`src/rtl/ram_1024x64_arbiter.sv`:
```
// ram_1024x64_arbiter
//   Shares one single-port byte-writable SRAM macro between an instruction-fetch
//   requester (I, read-only) and a data requester (D, read/write with byte enables).
//   One access per cycle; round-robin when both request in the same cycle.
//   With INIT_ZERO=1 the whole array is cleared after reset before any request is served.
// Ports
//   CLK, RESETn               clock, asynchronous active-low reset
//   i_req/i_addr/i_gnt        I request, word address, combinational grant
//   i_rvalid/i_rdata          I read data, one cycle after grant
//   d_req/d_we/d_addr/d_wdata D request; d_we all-zero means read
//   d_gnt/d_rvalid/d_rdata    D grant (combinational), read data one cycle after read grant
//   init_done                 zero-fill finished, requests are being served
//   ram_EN/WE/A/Di/Do         SRAM macro pins
module ram_1024x64_arbiter #(
   parameter int unsigned AW        = 10,
   parameter int unsigned NB        = 8,
   parameter int unsigned INIT_ZERO = 1
) (
   input  logic              CLK,
   input  logic              RESETn,
   input  logic              i_req,
   input  logic [AW-1:0]     i_addr,
   output logic              i_gnt,
   output logic              i_rvalid,
   output logic [8*NB-1:0]   i_rdata,
   input  logic              d_req,
   input  logic [NB-1:0]     d_we,
   input  logic [AW-1:0]     d_addr,
   input  logic [8*NB-1:0]   d_wdata,
   output logic              d_gnt,
   output logic              d_rvalid,
   output logic [8*NB-1:0]   d_rdata,
   output logic              init_done,
   output logic              ram_EN,
   output logic [NB-1:0]     ram_WE,
   output logic [AW-1:0]     ram_A,
   output logic [8*NB-1:0]   ram_Di,
   input  logic [8*NB-1:0]   ram_Do
);

   localparam logic [AW-1:0] CLR_LAST = AW'((2**AW) - 1);

   typedef enum logic {S_CLEAR, S_RUN} state_t;

   state_t          state;
   logic [AW-1:0]   clr_cnt;
   logic            last_d;   // 1: most recent grant went to D

   // Read data is a straight pass-through of the macro output
   assign i_rdata = ram_Do;
   assign d_rdata = ram_Do;

   // Arbitration and macro pin drive; everything is forced idle while in reset
   always_comb begin
      i_gnt  = 1'b0;
      d_gnt  = 1'b0;
      ram_EN = 1'b0;
      ram_WE = '0;
      ram_A  = d_addr;
      ram_Di = d_wdata;
      if (RESETn) begin
         if (state == S_CLEAR) begin
            ram_EN = 1'b1;
            ram_WE = '1;
            ram_A  = clr_cnt;
            ram_Di = '0;
         end else begin
            // On conflict the port that did not win last time goes first
            i_gnt = i_req & (~d_req | last_d);
            d_gnt = d_req & ~i_gnt;
            if (i_gnt) begin
               ram_EN = 1'b1;
               ram_A  = i_addr;
            end else if (d_gnt) begin
               ram_EN = 1'b1;
               ram_WE = d_we;
            end
         end
      end
   end

   // Clear sequencer, round-robin history and read-valid pipeline
   always_ff @(posedge CLK or negedge RESETn) begin
      if (!RESETn) begin
         state     <= (INIT_ZERO != 0) ? S_CLEAR : S_RUN;
         clr_cnt   <= '0;
         last_d    <= 1'b1;
         init_done <= (INIT_ZERO == 0);
         i_rvalid  <= 1'b0;
         d_rvalid  <= 1'b0;
      end else begin
         i_rvalid <= i_gnt;
         d_rvalid <= d_gnt & (d_we == '0);
         if (i_gnt) begin
            last_d <= 1'b0;
         end else if (d_gnt) begin
            last_d <= 1'b1;
         end
         if (state == S_CLEAR) begin
            clr_cnt <= clr_cnt + AW'(1);
            if (clr_cnt == CLR_LAST) begin
               state     <= S_RUN;
               init_done <= 1'b1;
            end
         end
      end
   end

endmodule

```
`config.mk`:
```
export PLATFORM = ihp-sg13g2
export DESIGN_NAME = ram_1024x64_arbiter
export DESIGN_NICKNAME = d
export VERILOG_FILES = /design/src/rtl/ram_1024x64_arbiter.sv
export SDC_FILE = /design/constraint.sdc
export NUM_CORES = 1
export LEC_CHECK = 0
export BUFFER_PORTS_ARGS = -buffer_cell sg13g2_buf_2
export CORE_MARGIN = 20
export CORE_UTILIZATION = 31
export DETAILED_ROUTE_END_ITERATION = 16
export HOLD_SLACK_MARGIN = 0.08
export PLACE_DENSITY = 0.88
export SLEW_MARGIN = 20
export SYNTH_ARGS = -nofsm -noshare
export SYNTH_HDL_FRONTEND = slang
export SYNTH_SLANG_ARGS = --single-unit
```
`constraint.sdc`:
```
create_clock -name CLK -period 1.4 [get_ports CLK]
set_input_delay 0.14 -clock CLK [delete_from_list [all_inputs] [get_ports CLK]]
set_output_delay 0.14 -clock CLK [all_outputs]
set_load 0.05 [all_outputs]
```
-- After elaboration in Yosys (flattened, before gate mapping)
Cells that the tools add are included.
- bits in registers: 15
- word-level logic and storage cells: 39
- bits of input ports: 160
- equality and inequality tests: 1
- bitwise gates (word level): 7
- reductions and logical operators: 3
- multiplexer cells: 21
- $add $sub $neg: 1
- operator list (kind ; number):
    2-to-1 mux 64 bit ; 2
    2-to-1 mux 8 bit ; 4
    2-to-1 mux 10 bit ; 3
    2-to-1 mux 1 bit ; 12
    adder 10 x 1 -> 10 bit, second input constant ; 1
    equality test 10 bit, second input constant ; 1
    logical NOT 8 bit ; 1
    bitwise AND 1 bit ; 3
    inverter 1 bit ; 3
    AND reduction 2 bit ; 1
    nonzero test 2 bit ; 1
    OR 1 bit ; 1

-- Depth between registers and ports, before layout
- depth after elaboration: 9
- depth in mapped cells: 5
- depth with buffers taken out: 4

-- Worst setup path before layout
OpenSTA, ideal clock, no wires.
- path kind: register -> output
- start: reg state
- end: out ram_A[0]
- path slack: 156 ps
- data arrival time: 1104 ps
- stages on the path, launching flop included: 6
- required time: 1260 ps
- cell sequence: dfrbpq_1 > buf_2 > nand3_1 > a21oi_2 > a22oi_1 > o21ai_1
- longest elaborated chain between the ends: 2
- ends and longest elaborated chain (element ; RTL line ; text):
    start, declared ; 45 ; state_t state;
    start signal, assigned ; 85 ; state <= (INIT_ZERO != 0) ? S_CLEAR : S_RUN;
    2-to-1 mux 10 bit ; 62 ; if (state == S_CLEAR) begin
    2-to-1 mux 10 bit ; 61 ; if (RESETn) begin
    end, declared ; 36 ; output logic [AW-1:0] ram_A,
No other way between the ends.

-- Final worst setup path
- start: reg state
- end: out ram_A[2]
Same word-level chain as after synthesis.

==> flow_summary_export.csv <==
group,metric,value,unit
status,status,"completed",
floorplan,core_area,9907,sq um
drt,wl_per_cell,36.45,um
drt,metal3_length,6264,um
synth,yosys_register_bits,15,
min_path,hold_depth,3,
clock_network,cts_tree,"done",
grt,metal4_usage,0.3814,%
drt,detail_route.vias_per_cell,5.472,
grt,grt_pass1_wl,18280,um
floorplan,placement_rows,26,
critical_path,critPathKind,"reg2out",
clock_network,cts.path.max_buffers,2,
timing,max_freq,0.7817,GHz
finish,antennaDiodeCount,0,
grt,grt_pass1_vias,2124,
drt,drt_first_iter_violations,92,
floorplan,die_w,141.1,um
floorplan,io_pins,376,
grt,grt_max_degree,9,
placement,hpwl,12380,um
finish,nets,534,
floorplan,die_h,141.1,um
clock_network,h-tree-depth,2,
drt,wl_metal2,6818,um
grt,antenna_found_initial,0,
critical_path,crit_required,1.26,ns
grt,overflow,0,
run,maxCapViolCount,0,
synth,synth_cell_types,23,
critical_path,critPathLaunchType,"flip-flop",
placement,place_congestion,0.5916,
power_and_ir_drop,powerDensity,316.0,nW/um^2
synth,avgSynthCellArea,10.60,sq um
drt,drt_pass1_iterations,4,
placement,portBuffers,183,
timing,worst_slack,0.1207,ns
timing,drv_fanout,0,
drt,num_vias,2041,
floorplan,dieArea,19910,sq um
synth,yosysWarnings,1,
finish,post-route-util,41.34,%
synth,ys_top_cells_by_area,"buf_1 (31%), dfrbpq_1 (23%), and2_1 (19%)",
timing,finClkSkew,0.002362,ns
min_path,worstHoldStart,"d_we[1]",
critical_path,reg2reg_to,"clr_cnt[8]",
timing,rsz0062_at_grt,"false",
grt,use_metal2,20.33,%
clock_network,cts_buffers,5,
power_and_ir_drop,ir_drop,3580,uV
timing,finalSetupViolations,0,
placement,dpl.cell_count,365,
grt,gr-usage-metal3,15.00,%
synth,synth_area_leader_cell,"buf_1",
drt,ant_nets,0,
critical_path,critPathCaptureType,"output pin",
grt,top_usage_layer,"Metal2",
finish,drive_above_1_share,53.08,%
critical_path,crit_fanout,8,
critical_path,r2r_slack,0.38,ns
grt,grt_use_total,8.906,%
placement,post-place-ws,0.1284,ns
timing,finalCritPeriodShare,91.38,%
critical_path,r2r_start,"clr_cnt[1]",
power_and_ir_drop,power_leakage,391.5,nW
timing,worst_pin_slew,0.2090,ns
timing,holdWs,0.1542,ns
clock_network,clk_pin_slew,0.04,ns
timing,min_period,1.279,ns
synth,yosysSeqAreaShare,23.19,%
floorplan,taps,0,
clock_network,clock-root-buffer,"buf_4",
timing,drv_slew,0,
timing,tns,0,ns
min_path,hold_path_class,"in2reg",
clock_network,clk_latency,0.18,ns
floorplan,initial_core_util,32.00,%
drt,metal4_length,293,um
critical_path,worstPathArrival,1.14,ns
clock_network,holdBufCountCts,0,
critical_path,r2r_cells,4,
timing,timing.max_slew.rel_slack,91.66,%
synth,synth_top_cell_area_share,31.37,%
drt,drc,0,
synth,syn_area,3170,sq um
clock_network,cts.sinks,15,
synth,netlist_instances,299,
min_path,hold_end,"d_rvalid",
finish,synthToLayoutAreaGrowth,29.19,%
finish,instances_no_fill,373,
timing,hold_violations,0,
synth,synth_fp_nets,459,
drt,wl,13600,um
## cell families (layout without fill, tap and decap cells)
| logic type | count (synthesis) | in the layout | share of synthesized area (%) |
|---|---|---|---|
| AO/OA/AOI/OAI | 33 | 33 | 11.44 |
| XOR/XNOR | 10 | 10 | 4.580 |
| buffers and inverters | 151 | 225 | 33.89 |
| flip-flops | 15 | 15 | 23.19 |
| multiplexers | 2 | 2 | 1.145 |
| AND/OR/NAND/NOR | 88 | 88 | 25.76 |
## layer usage
layer   share of wire [%]  up-vias
Metal1                  -      970
Metal2                 50     1010
Metal3                 46       51
Metal4                2.2       10
Metal5                1.6        -
## worst max path at each step
stage	start	end	slack, ns	cells past startpoint
floorplan	state	ram_A[0]	0.16	5
global placement	RESETn	ram_Di[10]	0.20	7
detailed placement	RESETn	ram_Di[17]	0.13	7
CTS	state	ram_Di[62]	0.008	5
global route	state	ram_Di[51]	0.01	5
finish	state	ram_A[2]	0.12	6
## power breakdown
part           switching (mW)  internal [mW]  total, mW
registers                   0          0.568      0.568
clock network          0.0999          0.133      0.233
logic                   0.314          0.179      0.493
total                   0.414          0.880       1.29
## critical path, cell delays in order (launching register included)
cell	delay, ns
dfrbpq_2	0.22
buf_1	0.14
nor2_2	0.14
buf_1	0.14
a22oi_1	0.09
o21ai_1	0.05
buf_2	0.17
## flip-flops by register name (all words and copies together) (netlist names)
signal     flops
last_d         1
init_done      1
state          1
clr_cnt       10
d_rvalid       1
i_rvalid       1
## synthesized netlist by cell type
| library cell | instances |
|---|---|
| nor3_2 | 1 |
| buf_2 | 1 |
| xor2_1 | 4 |
| o21ai_1 | 11 |
| xnor2_1 | 6 |
| dfrbpq_1 | 15 |
| nand2_1 | 5 |
| buf_1 | 137 |
| nor2_1 | 2 |
| and2_1 | 65 |
| and3_1 | 2 |
| inv_1 | 13 |
| nor2b_1 | 1 |
| nand3_1 | 4 |
| mux2_1 | 2 |
| and4_1 | 2 |
| a21oi_1 | 1 |
| a22oi_1 | 9 |
| a21oi_2 | 2 |
| nand2b_1 | 3 |
| nor2_2 | 1 |
| a21o_1 | 10 |
| nor4_1 | 2 |
## cells in the final DEF (no fill, tap or decap), drive strengths merged
cell type  count
a21o          10
a21oi          3
a22oi          9
and2          65
and3           2
and4           2
buf          211
dfrbpq        15
inv           14
mux2           2
nand2          5
nand2b         3
nand3          4
nor2           3
nor2b          1
nor3           1
nor4           2
o21ai         11
xnor2          6
xor2           4
## layout make-up
cell class,instances,area (sq um)
Timing Repair Buffer,206,1838
Inverter,13,70.76
Clock inverter,1,5.443
Sequential cell,15,736.6
Multi-Input combinational cell,133,1372
Fill cell,640,5812
Clock buffer,5,72.58
## through the flow
stage,total power [mW],cell area (sq um)
2_1_floorplan,1.239,3170
3_3_place_gp,1.059,3983
3_5_place_dp,1.066,3983
4_1_cts,1.302,4070
5_1_grt,1.344,4095
6_report,1.294,4095
## repair_timing
action | 4_1_cts | 5_1_grt
setup endpoints to repair | 7 | 48
gates resized for setup | 1 | 4
pin swaps | 0 | 1
setup buffers | 1 | 1
No activity file was read; power rests on OpenSTA's default activity.
